## config.mk

```make
export PLATFORM = asap7
export DESIGN_NAME = image_scaler_engine
export DESIGN_NICKNAME = d
export VERILOG_FILES = /design/src/rtl/image_scaler_engine.sv
export SDC_FILE = /design/constraint.sdc
export NUM_CORES = 1
export LEC_CHECK = 0
export BUFFER_PORTS_ARGS = -buffer_cell BUFx4_ASAP7_75t_R
export CAP_MARGIN = 30
export CORE_UTILIZATION = 58
export CORNER = TC
export DETAILED_ROUTE_END_ITERATION = 8
export HOLD_SLACK_MARGIN = 3.0
export PLACE_DENSITY = 0.8
export SLEW_MARGIN = 20
export SYNTH_ARGS = -nofsm -noshare
export SYNTH_HDL_FRONTEND = slang
export SYNTH_SLANG_ARGS = --single-unit
```

## constraint.sdc

```tcl
# times in ps, capacitances in fF
create_clock -name CLK -period 1780 [get_ports CLK]
set_input_delay 267 -clock CLK [delete_from_list [all_inputs] [get_ports CLK]]
set_output_delay 267 -clock CLK [all_outputs]
set_load 5 [all_outputs]
```

## src/rtl/image_scaler_engine.sv

```systemverilog
// Streams a source image from a read-latency-configurable buffer into a scaled destination buffer.
// Supports NN/PR zoom-in and DC/BA zoom-out by K=2 or K=4. Has no backpressure: one read or write strobe at a time.
module image_scaler_engine #(
    parameter int DATA_W     = 8,
    parameter int ADDR_W     = 19,
    parameter int RD_LATENCY = 1
) (
    input  logic              CLK,
    input  logic              RESET,
    input  logic              start,
    input  logic [1:0]        ALGORITHM,
    input  logic              SCALE_SEL,
    input  logic [10:0]       SRC_WIDTH,
    input  logic [9:0]        SRC_HEIGHT,
    input  logic [DATA_W-1:0] PIXEL_IN,
    output logic [ADDR_W-1:0] R_ADDR,
    output logic              rd_en,
    output logic [ADDR_W-1:0] W_ADDR,
    output logic [DATA_W-1:0] PIXEL_OUT,
    output logic              wren_out,
    output logic              busy,
    output logic              done
);
    localparam int ACC_W = DATA_W + 4;
    localparam logic [1:0] ALG_NN = 2'd0, ALG_PR = 2'd1, ALG_DC = 2'd2, ALG_BA = 2'd3;

    typedef enum logic [2:0] {S_IDLE, S_READ, S_WAIT, S_WRITE, S_NEXT, S_DONE} state_t;

    state_t            state_q, state_d;
    logic [1:0]        alg_q, alg_d;
    logic              scale_q, scale_d;
    logic [10:0]       srcw_q, srcw_d;
    logic [9:0]        srch_q, srch_d;
    logic [12:0]       ux_q, ux_d;
    logic [11:0]       uy_q, uy_d;
    logic [1:0]        bi_q, bi_d, bj_q, bj_d;
    logic [2:0]        wcnt_q, wcnt_d;
    logic [DATA_W-1:0] pix_q, pix_d;
    logic [ACC_W-1:0]  acc_q, acc_d;
    logic [ADDR_W-1:0] r_addr_q, r_addr_d, w_addr_q, w_addr_d;
    logic [DATA_W-1:0] pix_out_q, pix_out_d;
    logic              rd_en_q, rd_en_d, wren_q, wren_d, busy_q, busy_d, done_q, done_d;

    logic [1:0]  sh, kmax;
    logic [12:0] dw, uw;
    logic [11:0] dh, uh;
    logic        blk_last;
    logic [31:0] sx, sy, dxw, dyw;

    always_comb begin
        state_d = state_q;  alg_d = alg_q;  scale_d = scale_q;
        srcw_d = srcw_q;    srch_d = srch_q;
        ux_d = ux_q;  uy_d = uy_q;  bi_d = bi_q;  bj_d = bj_q;
        wcnt_d = wcnt_q;  pix_d = pix_q;  acc_d = acc_q;
        rd_en_d = 1'b0;  wren_d = 1'b0;  done_d = 1'b0;
        r_addr_d = '0;  w_addr_d = '0;  pix_out_d = '0;
        sx = '0;  sy = '0;  dxw = '0;  dyw = '0;

        if (state_q == S_IDLE && start) begin
            alg_d = ALGORITHM;  scale_d = SCALE_SEL;
            srcw_d = SRC_WIDTH; srch_d = SRC_HEIGHT;
        end

        // Geometry is derived from the job configuration (fresh inputs on the accepting cycle)
        sh       = scale_d ? 2'd2 : 2'd1;
        kmax     = scale_d ? 2'd3 : 2'd1;
        dw       = alg_d[1] ? ({2'b00, srcw_d} >> sh) : ({2'b00, srcw_d} << sh);
        dh       = alg_d[1] ? ({2'b00, srch_d} >> sh) : ({2'b00, srch_d} << sh);
        uw       = (alg_d == ALG_PR) ? {2'b00, srcw_d} : dw;
        uh       = (alg_d == ALG_PR) ? {2'b00, srch_d} : dh;
        blk_last = (bi_q == kmax) && (bj_q == kmax);

        case (state_q)
            S_IDLE: begin
                if (start) begin
                    if (dw == 13'd0 || dh == 12'd0) begin
                        state_d = S_DONE;
                        done_d  = 1'b1;
                    end else begin
                        state_d = S_READ;
                        rd_en_d = 1'b1;
                    end
                end
            end
            S_READ: begin
                state_d = S_WAIT;
                wcnt_d  = 3'd0;
            end
            S_WAIT: begin
                if (wcnt_q == 3'(RD_LATENCY - 1)) begin
                    pix_d = PIXEL_IN;
                    if (alg_q == ALG_BA) acc_d = acc_q + ACC_W'(PIXEL_IN);
                    if (alg_q == ALG_BA && !blk_last) begin
                        if (bi_q == kmax) begin
                            bi_d = 2'd0;
                            bj_d = bj_q + 2'd1;
                        end else begin
                            bi_d = bi_q + 2'd1;
                        end
                        state_d = S_READ;
                        rd_en_d = 1'b1;
                    end else begin
                        bi_d    = 2'd0;
                        bj_d    = 2'd0;
                        state_d = S_WRITE;
                        wren_d  = 1'b1;
                    end
                end else begin
                    wcnt_d = wcnt_q + 3'd1;
                end
            end
            S_WRITE: begin
                // Replication burst walks the KxK destination block, columns innermost
                if (alg_q == ALG_PR && !blk_last) begin
                    if (bi_q == kmax) begin
                        bi_d = 2'd0;
                        bj_d = bj_q + 2'd1;
                    end else begin
                        bi_d = bi_q + 2'd1;
                    end
                    wren_d = 1'b1;
                end else begin
                    bi_d    = 2'd0;
                    bj_d    = 2'd0;
                    state_d = S_NEXT;
                end
            end
            S_NEXT: begin
                acc_d = '0;
                if (ux_q == uw - 13'd1) begin
                    ux_d = 13'd0;
                    if (uy_q == uh - 12'd1) begin
                        uy_d    = 12'd0;
                        state_d = S_DONE;
                        done_d  = 1'b1;
                    end else begin
                        uy_d    = uy_q + 12'd1;
                        state_d = S_READ;
                        rd_en_d = 1'b1;
                    end
                end else begin
                    ux_d    = ux_q + 13'd1;
                    state_d = S_READ;
                    rd_en_d = 1'b1;
                end
            end
            S_DONE:  state_d = S_IDLE;
            default: state_d = S_IDLE;
        endcase

        // Addresses are computed from the next counter values so the strobes stay registered
        case (alg_d)
            ALG_NN: begin sx = 32'(ux_d) >> sh; sy = 32'(uy_d) >> sh; end
            ALG_PR: begin sx = 32'(ux_d);       sy = 32'(uy_d);       end
            ALG_DC: begin sx = 32'(ux_d) << sh; sy = 32'(uy_d) << sh; end
            default: begin
                sx = (32'(ux_d) << sh) + 32'(bi_d);
                sy = (32'(uy_d) << sh) + 32'(bj_d);
            end
        endcase
        if (alg_d == ALG_PR) begin
            dxw = (32'(ux_d) << sh) + 32'(bi_d);
            dyw = (32'(uy_d) << sh) + 32'(bj_d);
        end else begin
            dxw = 32'(ux_d);
            dyw = 32'(uy_d);
        end
        if (rd_en_d) r_addr_d = ADDR_W'(sy * 32'(srcw_d) + sx);
        if (wren_d) begin
            w_addr_d  = ADDR_W'(dyw * 32'(dw) + dxw);
            pix_out_d = (alg_d == ALG_BA) ? DATA_W'(acc_d >> {sh, 1'b0}) : pix_d;
        end
        busy_d = (state_d != S_IDLE);
    end

    always_ff @(posedge CLK or posedge RESET) begin
        if (RESET) begin
            state_q <= S_IDLE;  alg_q <= '0;  scale_q <= 1'b0;
            srcw_q <= '0;  srch_q <= '0;
            ux_q <= '0;  uy_q <= '0;  bi_q <= '0;  bj_q <= '0;
            wcnt_q <= '0;  pix_q <= '0;  acc_q <= '0;
            r_addr_q <= '0;  w_addr_q <= '0;  pix_out_q <= '0;
            rd_en_q <= 1'b0;  wren_q <= 1'b0;  busy_q <= 1'b0;  done_q <= 1'b0;
        end else begin
            state_q <= state_d;  alg_q <= alg_d;  scale_q <= scale_d;
            srcw_q <= srcw_d;  srch_q <= srch_d;
            ux_q <= ux_d;  uy_q <= uy_d;  bi_q <= bi_d;  bj_q <= bj_d;
            wcnt_q <= wcnt_d;  pix_q <= pix_d;  acc_q <= acc_d;
            r_addr_q <= r_addr_d;  w_addr_q <= w_addr_d;  pix_out_q <= pix_out_d;
            rd_en_q <= rd_en_d;  wren_q <= wren_d;  busy_q <= busy_d;  done_q <= done_d;
        end
    end

    assign R_ADDR    = r_addr_q;
    assign rd_en     = rd_en_q;
    assign W_ADDR    = w_addr_q;
    assign PIXEL_OUT = pix_out_q;
    assign wren_out  = wren_q;
    assign busy      = busy_q;
    assign done      = done_q;
endmodule

```

* Word level (Yosys, flattened, before mapping)
Index checks and enable logic that the tools add are counted.
** Storage, ports and cells
- Output and inout bits :: 50
- Logic and storage cells :: 134
- Input bits :: 35
- Flip-flop bits (word level) :: 129
** Cells by class
- Muxes and demuxes :: 64
- Add/sub/neg operators :: 12
- $mul :: 2
- Reductions and logical operators :: 14
- Shift-type cells :: 9
- Equality and inequality tests :: 14
** Operators by type and width (count)
- $pmux W32 S3 :: 1
- $mux W12 :: 7
- $mux W19 :: 3
- $pmux W19 S3 :: 1
- $mux W13 :: 4
- $add A19 B19 Y19 :: 2
- $add A32 B2 Y32 :: 1
- $mul A32 B11 Y19 :: 1
- $mul A32 B13 Y19 :: 1
- $mux W32 :: 1
- $mux W8 :: 4
- $shl A12 B2 Y32 :: 1
- $shr A12 B2 Y32 :: 1
- $mux W2 :: 12
- $pmux W12 S2 :: 1
- $mux W3 :: 7
- $add A19 B2 Y19 :: 1
- $shl A13 B2 Y19 :: 1
- $shr A13 B2 Y19 :: 1
- $pmux W3 S5 :: 1
- $mux W1 :: 14
- $add A13 B1 Y13 const B :: 1
- $eq A13 B13 Y1 :: 1
- $logic_not A13 Y1 :: 1
- other kinds (34) :: 46

* Logic depth before layout (Yosys ltp)
Gate-level depths: netlist of the first run.
- Word-level depth :: 18
- Gate-level depth with buffers :: 50
- Gate-level depth less buffers :: 45

* Worst setup path before layout of the first run
OpenSTA, ideal clock, no wires.
- Path type :: input -> register
- From :: in start
- To :: reg r_addr_q[18], in the netlist R_ADDR[18]
- Stages :: 45
- Arrival :: 1756.1 ps
- Required time :: 1761.2 ps
- Buffers on the path :: 5
- Library setup time :: 18.8 ps
- Path slack :: 5.1 ps
- Cell sequence :: AND4x2 OR3x1 BUFx2 NAND2x1 BUFx3 BUFx3 NAND2x1 AND4x1 OR3x1 AND4x1 AND5x1 AND5x2 OA211x2 OR2x2 BUFx3 AND5x2 XNOR2x2 OA211x2 [... 9 more ...] MAJx2 MAJx2 MAJx2 MAJx2 MAJx2 MAJx2 MAJx2 MAJx2 MAJx2 MAJx2 MAJx2 MAJx2 XNOR2x2 XNOR2x2 XNOR2x2 XNOR2x2 XNOR2x1 AND2x2
** Between the ends
- Longest elaborated chain between the ends :: 17
- Elaborated cells on any way between the ends :: 64
- Classes of those cells :: 5 x add/sub; 1 x mul; 6 x eq/ne; 8 x shift; 35 x mux; 9 x reduce/logical
** Ends and longest elaborated chain
- from (decl) :: line 10 : input logic start,
- $logic_and A1 B1 Y1 (*) :: line 59 : if (state_q == S_IDLE && start) begin
- $mux W1 :: line 59
- $mux W2 :: line 65 : sh = scale_d ? 2'd2 : 2'd1;
- $shl A10 B2 Y12 / $shr A10 B2 Y12 (equally long branches) :: line 68 : dh = alg_d[1] ? ({2'b00, srch_d} >> sh) : ({2'b00, srch_d} << sh);
- $mux W12 :: line 68
- $mux W12 :: line 70 : uh = (alg_d == ALG_PR) ? {2'b00, srch_d} : dh;
- $sub A12 B1 Y12 :: line 132 : if (uy_q == uh - 12'd1) begin
- $eq A12 B12 Y1 :: line 132
- [... 3 more ...]
- via uy_d[0] :: line 35 : logic [11:0] uy_q, uy_d;
- $shl A12 B2 Y32 :: line 155, 158
- $add A32 B2 Y32 :: line 158 : sy = (32'(uy_d) << sh) + 32'(bj_d);
- $pmux W32 S3 (*) :: line 152 : case (alg_d)
- $mul A32 B11 Y19 (*) :: line 168 : if (rd_en_d) r_addr_d = ADDR_W'(sy * 32'(srcw_d) + sx);
- $add A19 B19 Y19 (*) :: line 168
- $mux W19 (*) :: line 168
- via r_addr_d[18] :: line 40 : logic [ADDR_W-1:0] r_addr_q, r_addr_d, w_addr_q, w_addr_d;
- to (signal assigned) :: line 189 : r_addr_q <= r_addr_d; w_addr_q <= w_addr_d; pix_out_q <= pix_out_d;
- to (decl) :: line 40
Mark *: on every way through the listed nets, which the timed path passes. The rest lies on a longest branch.
A chain may end at the register's enable or synchronous reset.

* Worst setup path in the final report of the first run
- From :: in start
- To :: reg r_addr_q[18], in the netlist R_ADDR[18]
** Between the ends
- Longest elaborated chain between the ends :: 17
- Elaborated cells on any way between the ends :: 64
- Classes of those cells :: 5 x add/sub; 1 x mul; 6 x eq/ne; 8 x shift; 35 x mux; 9 x reduce/logical
** Ends and longest elaborated chain
- $logic_and A1 B1 Y1 :: line 59
- $mux W1 :: line 59
- $mux W2 :: line 65
- $shl A10 B2 Y12 / $shr A10 B2 Y12 (equally long branches) :: line 68
- $mux W12 :: line 68
- $mux W12 :: line 70
- $sub A12 B1 Y12 :: line 132
- $eq A12 B12 Y1 :: line 132
- [... 2 more ...]
- $mux W12 :: line 73 : case (state_q)
- $shl A12 B2 Y32 :: line 155, 158
- $add A32 B2 Y32 :: line 158
- $pmux W32 S3 :: line 152
- $mul A32 B11 Y19 :: line 168
- $add A19 B19 Y19 :: line 168
- $mux W19 (*) :: line 168
- via r_addr_d[18] :: line 40
Marked as above.

==> run_results.csv, run 1 <==
group,metric,value,unit
outcome,status,"finished, final reports clean",
synthesis,yosysUniqueCellTypes,51,
timing,rsz0062_at_grt,"no",
final_layout,diodes,0,
timing,fin_crit,1733,ps
synthesis,synthArstFlopShare,1.00,
global_route,m2_usage,0.312,
synthesis,yosysWarnings,1,
cts,h-tree-depth,4,
floorplan,fp.dieH,25.3,um
cts,numCtsBuffers,17,
final_layout,multi_input_area,233,um2
placed_design,port_buffers,84,
worst_setup_path,critPathLaunchType,"primary input",
cts,tritoncts,"done",
synthesis,syn_area,314,um2
timing,fmax,577,MHz
worst_setup_path,cp_slowest_cell,"FAx1",
hold_path,worstHoldPathCells,2,
hold_path,hp-class,"register to register",
timing,max_slew.worst_pin.slew,181,ps
floorplan,die_w,25.3,um
synthesis,synthFlopType,"DFFASRHQNx1",
final_layout,regArea,48.9,um2
floorplan,pin_count,85,
route,drt_iter0_markers,749,
global_route,grt_overflow,0,
global_route,gr-usage-m3,0.301,
route,antenna_left,0,
global_route,grt_pass1_vias,22736,
cts,holdBufCountCts,0,
global_route,grt_most_used_layer,"M2",
worst_setup_path,crit_cells,43,
synthesis,yosysSeqAreaShare,0.156,
route,vias,24510,
final_layout,nets,3263,
final_layout,fillers,2620,
worst_setup_path,crit_buf_inv,4,
worst_setup_path,critPathKind,"primary input to register",
flow_run,max-cap-violations,0,
floorplan,initial_utilization,0.590,
timing,drv_slew,0,
floorplan,die_area,639,um2
floorplan,rows,85,
worst_setup_path,critPathTopFamily,"adder cells",
synthesis,avgSynthCellArea,0.116,um2
final_layout,drive_gt1_frac,0.393,
cts,cts.sinks,129,
synthesis,synthCells,2703,
global_route,grt_util_m4,0.0405,
placed_design,place.gp.congestion,0.647,
cts,cts_setup_buffers,0,
timing,setup_viol,0,
timing,slew-limit-headroom,0.433,
final_layout,final_common_cell,"INVx1",
worst_setup_path,worst-path-max-fanout,15,
worst_setup_path,arrival,1791,ps
cts,cts_resized,0,
route,wire_per_inst,2.33,um
route,drc_errors,0,
route,vias_per_cell,7.68,
worst_setup_path,cpMostUsedCell,"MAJx2",
timing,clock_skew,16.9,ps
cts,cts_root_buf,"BUFx8",
synthesis,ys_ff_latch,129,
route,finalWirelength,7430,um
timing,min_period_over_period,0.974,
placed_design,dp_hpwl,6150,um
final_layout,stdcell_count,3190,
worst_setup_path,critPathCaptureType,"register",
cts,clock_path_buffers,2,
timing,hold_viol,0,
cts,clk_pin_slew,14,ps
route,first_pass_iters,4,
placed_design,post-place-cells,3157,
worst_setup_path,reg2reg_depth,41,
cts,clkLatencyLatePin,90,ps
floorplan,core_area,533,um2
worst_setup_path,worst-endpoint-required,1838,ps
global_route,grt_max_degree,90,
global_route,grt_usage,0.142,
final_layout,area_delta_synth_final,11.7,%
global_route,grt_pass1_wl,11700,um
final_layout,layout_common_cells,"INVx1, AND2x2, FAx1, BUFx3, AO21x1",
worst_setup_path,critical_path.max_stage_delay,75,ps
[cell families after synthesis]
| family | after synthesis | synth area share |
|---|---|---|
| AO/OA/AOI/OAI | 469 | 0.170 |
| XOR/XNOR | 223 | 0.114 |
| adder cells (fa/ha/maj) | 269 | 0.164 |
| buffers and inverters | 606 | 0.102 |
| flip-flops | 129 | 0.156 |
| other | 1 | 0.000139 |
| AND/OR/NAND/NOR | 1006 | 0.295 |
[metal layers]
metal	vias to the layer above	routed length (um)	part of all wire
M1	8674	-	-
M2	13620	2220	0.30
M3	2037	3840	0.52
M4	173	1130	0.15
M5	6	232	0.031
M6	0	8	0.0011
M7	-	0	0
[synthesized netlist by cell type, types with 2 or more instances]
| cell type | n | area (um2) |
|---|---|---|
| AND4x1 | 17 | 1.74 |
| NOR3x1 | 19 | 3.05 |
| AO211x2 | 5 | 1.17 |
| OR4x1 | 33 | 3.37 |
| OA211x2 | 53 | 6.18 |
| AND2x2 | 315 | 27.6 |
| AND5x1 | 9 | 1.05 |
| INVx2 | 3 | 0.175 |
| OR2x2 | 92 | 8.05 |
| BUFx3 | 15 | 1.31 |
| AND4x2 | 2 | 0.233 |
| AO22x1 | 7 | 0.919 |
| OR3x1 | 71 | 6.21 |
| BUFx4f | 2 | 0.233 |
| FAx1 | 221 | 45.1 |
| DFFASRHQNx1 | 129 | 48.9 |
| OA22x2 | 7 | 1.02 |
| AOI21x1 | 41 | 4.78 |
| BUFx2 | 127 | 9.26 |
| OR5x1 | 8 | 0.933 |
| INVx1 | 454 | 19.9 |
| XNOR2x1 | 2 | 0.350 |
| AOI22x1 | 5 | 0.729 |
| XNOR2x2 | 158 | 25.3 |
| BUFx6f | 2 | 0.292 |
| OAI22x1 | 6 | 0.875 |
| AO221x1 | 11 | 1.60 |
| NOR2x1 | 124 | 10.8 |
| OA21x2 | 75 | 7.65 |
| AO31x2 | 5 | 1.17 |
| OAI21x1 | 28 | 3.27 |
| AND3x1 | 132 | 11.5 |
| XOR2x2 | 62 | 9.94 |
| NAND2x1 | 161 | 14.1 |
| AO32x1 | 16 | 1.87 |
| NAND3x1 | 20 | 3.21 |
| MAJx2 | 48 | 6.30 |
| BUFx12f | 3 | 0.787 |
| AOI211x1 | 21 | 3.67 |
| AO21x1 | 168 | 14.7 |
| AND5x2 | 2 | 0.583 |
| OA31x2 | 9 | 1.97 |
| AO222x2 | 7 | 1.22 |
[tightest hold or removal path, stage by stage, from the launching register on]
cell,delay (ps)
DFFASRHQNx1,54
NAND2x1,10
OA21x2,17
[layout make-up]
class / count / area share
tie: 129 / 0.0161
timing repair buffer: 306 / 0.0834
clock buffer: 17 / 0.0151
sequential: 129 / 0.139
clock inverter: 15 / 0.00972
multi-input combinational: 1967 / 0.665
inverter: 457 / 0.0572
tap: 170 / 0.0141
[per-stage QoR]
| step | hold WS (ps) | util | setup TNS [ps] | worst slack, ps | area [um2] |
|---|---|---|---|---|---|
| after global routing | 69.2 | 0.659 | 0 | 15.1 | 351 |
| after floorplan | 65.6 | - | 0 | 5.11 | 320 |
| after CTS | 67.2 | 0.658 | 0 | 61.3 | 351 |
| final | 67.5 | 0.659 | 0 | 47.0 | 351 |
| after detailed placement | 66.9 | 0.641 | -12.6 | -12.6 | 342 |
| after global placement | 66.7 | 0.641 | -3.27 | -3.27 | 342 |
[state kept, by name (all words and copies together), names as in the netlist]
name and flops:
wren_out 1, wcnt_q 3, uy_q 12, PIXEL_OUT 8, acc_q 12, scale_q 1
busy 1, alg_q 2, W_ADDR 19, rd_en 1, ux_q 13, bi_q 2
srch_q 10, bj_q 2, state_q 3, done 1, srcw_q 11, pix_q 8
R_ADDR 19
[worst paths after layout]
check	from	to	slack, ps
worst max-delay path	start	R_ADDR[18]	47
worst min-delay path	pix_q[0]	pix_q[0]	68
worst max register to register	scale_q	R_ADDR[18]	159
worst min register to register	pix_q[0]	pix_q[0]	68
max in group asynchronous	RESET	state_q[2]	1399
min in group asynchronous	RESET	W_ADDR[14]	208
Power of run 1 is left out: the tool's default activity adds up to more than one toggle a clock period on the data nets, which glitch-free logic cannot reach.
==> inputs of run 2 (changes only) <==
--- a/config.mk
+++ b/config.mk
@@ -5,12 +5,14 @@
 export SDC_FILE = /design/constraint.sdc
 export NUM_CORES = 1
 export LEC_CHECK = 0
+export ABC_AREA = 1
 export BUFFER_PORTS_ARGS = -buffer_cell BUFx4_ASAP7_75t_R
 export CAP_MARGIN = 30
 export CORE_UTILIZATION = 58
 export CORNER = TC
 export DETAILED_ROUTE_END_ITERATION = 8
 export HOLD_SLACK_MARGIN = 3.0
+export MAX_ROUTING_LAYER = M5
 export PLACE_DENSITY = 0.8
 export SLEW_MARGIN = 20
 export SYNTH_ARGS = -nofsm -noshare
==> run_results.csv, run 2 <==
group,metric,value,unit
placed_design,post-place-cells,3090,
synthesis,synthFlopType,"DFFASRHQNx1",
final_layout,drive_gt1_frac,0.245,
flow_run,max-cap-violations,0,
placed_design,place.gp.congestion,0.736,
hold_path,hp-class,"register to register",
global_route,grt_usage,0.181,
timing,rsz0062_at_grt,"no",
power,ir_drop,551,uV
cts,h-tree-depth,4,
hold_path,hold_start,"acc_q[3]",
timing,fin_crit,1735,ps
final_layout,stdcell_count,3128,
floorplan,die_w,25.2,um
worst_setup_path,r2r-end,"R_ADDR[15]",
floorplan,pin_count,85,
power,pwr_density_cell,565,nW/um2
synthesis,avgSynthCellArea,0.112,um2
worst_setup_path,cp_slowest_cell,"FAx1",
hold_path,min_to,"acc_q[3]",
worst_setup_path,critPathLaunchType,"primary input",
worst_setup_path,rr_startpoint,"state_q[2]",
worst_setup_path,critPathCaptureType,"register",
floorplan,core_area,530,um2
cts,holdBufCountCts,0,
placed_design,dp_hpwl,5990,um
final_layout,diodes,0,
route,first_pass_iters,6,
route,highest_layer,"M5",
route,antenna_left,0,
cts,cts_root_buf,"BUFx8",
synthesis,yosysSeqAreaShare,0.157,
power,power_frac_clock,0.630,
synthesis,yosysUniqueCellTypes,43,
power,intPower,134,uW
cts,tritoncts,"done",
timing,setup_tns,0,ps
timing,max_slew.worst_pin.slew,235,ps
global_route,grt_pass1_vias,21824,
route,drc_errors,0,
route,wire_per_inst,2.29,um
cts,cts.sinks,129,
cts,clkLatencyLatePin,88,ps
route,vias_per_cell,7.38,
floorplan,initial_utilization,0.587,
route,m2_length,2190,um
power,pwr-share-comb,0.055,
route,vias,23087,
synthesis,synthArstFlopShare,1.00,
final_layout,nets,3201,
cts,clock_path_buffers,2,
worst_setup_path,critPathKind,"primary input to register",
worst_setup_path,critical_path.max_stage_delay,90,ps
route,finalWirelength,7160,um
worst_setup_path,cpMostUsedCell,"NAND2x1",
power,p_leak,0.360,uW
final_layout,post-route-util,0.631,
synthesis,yosysWarnings,1,
timing,min_period_over_period,0.975,
synthesis,synthTopCellsByCount,"INVx1, NAND2x1, NOR2x1",
cts,clk_pin_slew,13,ps
final_layout,area_delta_synth_final,7.54,%
final_layout,layout_common_cells,"INVx1, NAND2x1, NOR2x1, AND2x2, FAx1",
worst_setup_path,reg2reg_depth,48,
synthesis,ys_ff_latch,129,
timing,clock_skew,15.0,ps
synthesis,synth_top_cell_by_area,"DFFASRHQNx1",
global_route,grt_max_degree,82,
synthesis,synthDominantCellAreaShare,0.157,
timing,fmax,576,MHz
global_route,grt_pass1_wl,11300,um
timing,slew-limit-headroom,0.267,
route,wl_m3,3750,um
worst_setup_path,r2r_setup_slack,137,ps
placed_design,port_buffers,84,
worst_setup_path,arrival,1788,ps
hold_path,worstHoldPathCells,1,
final_layout,fillers,2640,
route,m4WireLength,1030,um
floorplan,die_area,633,um2
floorplan,fp.dieH,25.2,um
cts,numCtsBuffers,17,
floorplan,rows,85,
outcome,status,"finished, final reports clean",
synthesis,yosysMostFrequentCell,"INVx1",
timing,hold_viol,0,
synthesis,synthCells,2767,
synthesis,syn_area,311,um2
synthesis,synth_area_leaders,"DFFASRHQNx1, FAx1, NAND2x1, INVx1, NOR2x1",
final_layout,final_common_cell,"INVx1",
timing,drv_slew,0,
power,seq_power_share,0.314,
worst_setup_path,worst-endpoint-required,1833,ps
global_route,grt_overflow,0,
worst_setup_path,worst-path-max-fanout,60,
power,switching_share,0.292,
timing,setup_viol,0,
power,p_switching,55.2,uW
route,drt_iter0_markers,648,
==> run 2: worst max-delay path by stage <==
stage	startpoint	to	slack (ps)	cells after the start
final	start	R_ADDR[15]	45	49
after global routing	start	R_ADDR[17]	12	50
after CTS	start	R_ADDR[17]	58	49
after detailed placement	start	R_ADDR[17]	-26	49
after global placement	start	R_ADDR[17]	16	49
after floorplan	start	R_ADDR[17]	168	51
==> run 2: repair_timing <==
action                     4_1_cts  5_1_grt
gates resized for setup          0        2
setup buffers                    0        6
setup endpoints to repair        0        6
==> run 2: final cells by class <==
class                      count  area (um2)  share of cell area
timing repair buffer         135        13.4              0.0400
tap                          170        4.96              0.0148
tie                          129        5.64              0.0169
multi-input combinational   1946         228               0.681
inverter                     587        25.9              0.0775
clock inverter                13        2.26             0.00675
clock buffer                  19        5.55              0.0166
sequential                   129        48.9               0.146
==> run 2: logic make-up (layout without fill, tap and decap cells) <==
family | count (synthesis) | count (layout) | share of synthesized area
AO/OA/AOI/OAI | 519 | 519 | 0.184
XOR/XNOR | 179 | 179 | 0.0924
adder cells (fa/ha/maj) | 227 | 227 | 0.147
buffers and inverters | 691 | 754 | 0.110
flip-flops | 129 | 129 | 0.157
other | 1 | 129 | 0.000141
AND/OR/NAND/NOR | 1021 | 1021 | 0.308
==> run 2: worst max-delay path, delay by kind of cell <==
family                     cells  cell delay [ps]
and+or+nand+nor               23              598
xor gates and xnor gates       3              109
buffers and inverters         10              227
adders and majority gates      6              331
AOI/OAI and AO/OA              7              208
==> run 2: stage by stage <==
step / setup slack (ps) / power, uW / instance area (um2) / hold WS, ps
finish: 44.7 / 189 / 335 / 58.6
global route: 11.6 / 194 / 335 / 60.4
CTS: 57.8 / 190 / 334 / 58.8
floorplan: 168 / 67.5 / 317 / 55.9
detailed placement: -25.7 / 71.1 / 326 / 59.1
global placement: 16.4 / 71.0 / 326 / 57.9
==> run 2: power by group through the flow <==
stage               logic, uW  registers (uW)  clock network (uW)
finish                   10.5            59.5                 119
global route             11.1            59.5                 124
CTS                      10.4            59.5                 120
detailed placement       10.4            60.8                   0
global placement         10.3            60.8                   0
floorplan                6.50            61.0                   0
==> run 2: metal layers <==
| metal | GRT usage | vias up |
|---|---|---|
| M4 | 0.0280 | 181 |
| M6 | - | 0 |
| M5 | 0.0275 | 0 |
| M1 | - | 8205 |
| M2 | 0.317 | 12828 |
| M7 | - | - |
| M3 | 0.301 | 1873 |
No activity file was read; power rests on OpenSTA's default activity.
==> inputs of run 3 (changes only) <==
--- a/config.mk
+++ b/config.mk
@@ -5,7 +5,6 @@
 export SDC_FILE = /design/constraint.sdc
 export NUM_CORES = 1
 export LEC_CHECK = 0
-export ABC_AREA = 1
 export BUFFER_PORTS_ARGS = -buffer_cell BUFx4_ASAP7_75t_R
 export CAP_MARGIN = 30
 export CORE_UTILIZATION = 58
@@ -14,6 +13,7 @@
 export HOLD_SLACK_MARGIN = 3.0
 export MAX_ROUTING_LAYER = M5
 export PLACE_DENSITY = 0.8
+export SKIP_CTS_REPAIR_TIMING = 1
 export SLEW_MARGIN = 20
 export SYNTH_ARGS = -nofsm -noshare
 export SYNTH_HDL_FRONTEND = slang
==> run_results.csv, run 3 (synthesis results as in run 1) <==
group,metric,value,unit
placed_design,port_buffers,84,
worst_setup_path,r2r-end,"R_ADDR[18]",
final_layout,area_delta_synth_final,11.5,%
worst_setup_path,critPathCaptureType,"register",
route,finalWirelength,7490,um
final_layout,layout_common_cells,"INVx1, AND2x2, FAx1, BUFx3, AO21x1",
global_route,grt_util_m4,0.0487,
floorplan,core_area,533,um2
global_route,m2_usage,0.312,
floorplan,rows,85,
final_layout,fillers,2639,
timing,slew-limit-headroom,0.186,
final_layout,nets,3259,
worst_setup_path,worst-path-max-fanout,16,
global_route,gr-usage-m3,0.294,
hold_path,hp-class,"register to register",
worst_setup_path,critPathTopFamily,"adder cells",
route,first_pass_iters,4,
timing,fin_ws,33.0,ps
timing,min_period_over_period,0.981,
floorplan,die_area,639,um2
route,vias,24343,
placed_design,post-place-cells,3154,
worst_setup_path,worst-endpoint-required,1837,ps
final_layout,stdcell_count,3186,
timing,drv_slew,0,
flow_run,max-cap-violations,0,
timing,fmax,572,MHz
placed_design,dp_hpwl,6170,um
route,wire_per_inst,2.35,um
cts,clk_pin_slew,16,ps
timing,fin_crit,1747,ps
global_route,grt_pass1_vias,22709,
worst_setup_path,critPathKind,"primary input to register",
worst_setup_path,r2r_setup_slack,154,ps
worst_setup_path,cpMostUsedCell,"MAJx2",
cts,clock_path_buffers,2,
floorplan,die_w,25.3,um
hold_path,min_to,"pix_q[5]",
final_layout,drive_gt1_frac,0.393,
timing,max_slew.worst_pin.slew,261,ps
floorplan,pin_count,85,
final_layout,diodes,0,
worst_setup_path,reg2reg_depth,41,
worst_setup_path,cp_slowest_cell,"FAx1",
floorplan,fp.dieH,25.3,um
hold_path,worstHoldPathCells,2,
route,drc_errors,0,
global_route,grt_usage,0.186,
timing,hold_viol,0,
global_route,grt_overflow,0,
placed_design,place_ws,-17.1,ps
floorplan,initial_utilization,0.590,
global_route,grt_pass1_wl,11800,um
global_route,grt_max_degree,90,
timing,rsz0062_at_grt,"no",
timing,clock_skew,7.90,ps
hold_path,hold_start,"pix_q[5]",
outcome,status,"finished, final reports clean",
cts,cts_root_buf,"BUFx8",
route,antenna_left,0,
cts,clkLatencyLatePin,83,ps
worst_setup_path,crit_buf_inv,6,
worst_setup_path,rr_startpoint,"scale_q",
timing,timing.hold.ws,66.7,ps
worst_setup_path,critical_path.max_stage_delay,81,ps
cts,h-tree-depth,4,
route,drt_iter0_markers,675,
final_layout,final_common_cell,"INVx1",
worst_setup_path,critPathLaunchType,"primary input",
cts,numCtsBuffers,17,
cts,tritoncts,"done",
timing,setup_viol,0,
placed_design,place.gp.congestion,0.754,
worst_setup_path,arrival,1804,ps
global_route,grt_most_used_layer,"M2",
cts,cts.sinks,129,
route,vias_per_cell,7.64,
==> run 3: changes by cell type in the layout (fill, tap and decap cells not counted), sizes merged, moves of 40 or more <==
cell,previous run,this run
NOR2,292,124
BUF,154,320
NAND2,312,162
INV,596,464
XNOR2,28,160
OAI21,130,28
XOR2,151,63
OR2,5,92
AOI21,116,41
AND3,67,132
AND2,257,315
OA211,10,53
MAJ,6,48
OR3,31,71
==> run 3: layout make-up <==
| cell class | instances | area, um2 | share of cell area |
|---|---|---|---|
| multi-input cells | 1967 | 233 | 0.666 |
| tie cells | 129 | 5.64 | 0.0161 |
| inverters | 457 | 20.1 | 0.0574 |
| well taps | 170 | 4.96 | 0.0142 |
| repair buffers | 302 | 28.6 | 0.0818 |
| clock inverters | 14 | 3.16 | 0.00903 |
| flip-flops and latches | 129 | 48.9 | 0.140 |
| clock buffers | 18 | 5.48 | 0.0157 |
==> run 3: per-layer routing <==
layer	wire length, um	vias up
M6	0	0
M5	332	0
M3	3750	1989
M2	2250	13479
M4	1160	209
M7	0	-
M1	-	8666
==> run 3: worst reg2reg max path: cells and delay by family (launching register included) <==
family          cells  stage delay [ps]
flops               1              110
compound gates      4              140
simple gates       11              403
fa+ha+maj          16              616
buf+inv             4              147
xor+xnor            6              190
==> run 3: worst max-delay path by stage <==
stage          start         end  cells past startpoint
3_3_place_gp   start  R_ADDR[18]                     44
3_5_place_dp   start  R_ADDR[18]                     44
5_1_grt        start  R_ADDR[18]                     44
2_1_floorplan  start  R_ADDR[18]                     45
6_report       start  R_ADDR[18]                     44
4_1_cts        start  R_ADDR[18]                     44
==> run 3: stage by stage <==
stage	utilization	cell area, um2	setup TNS, ps
final	0.657	350	0
after global routing	0.657	350	0
after CTS	0.657	350	0
after detailed placement	0.641	342	-17.1
after global placement	0.641	342	-3.55
after floorplan	-	320	0
Power of run 3 is left out for the same reason.
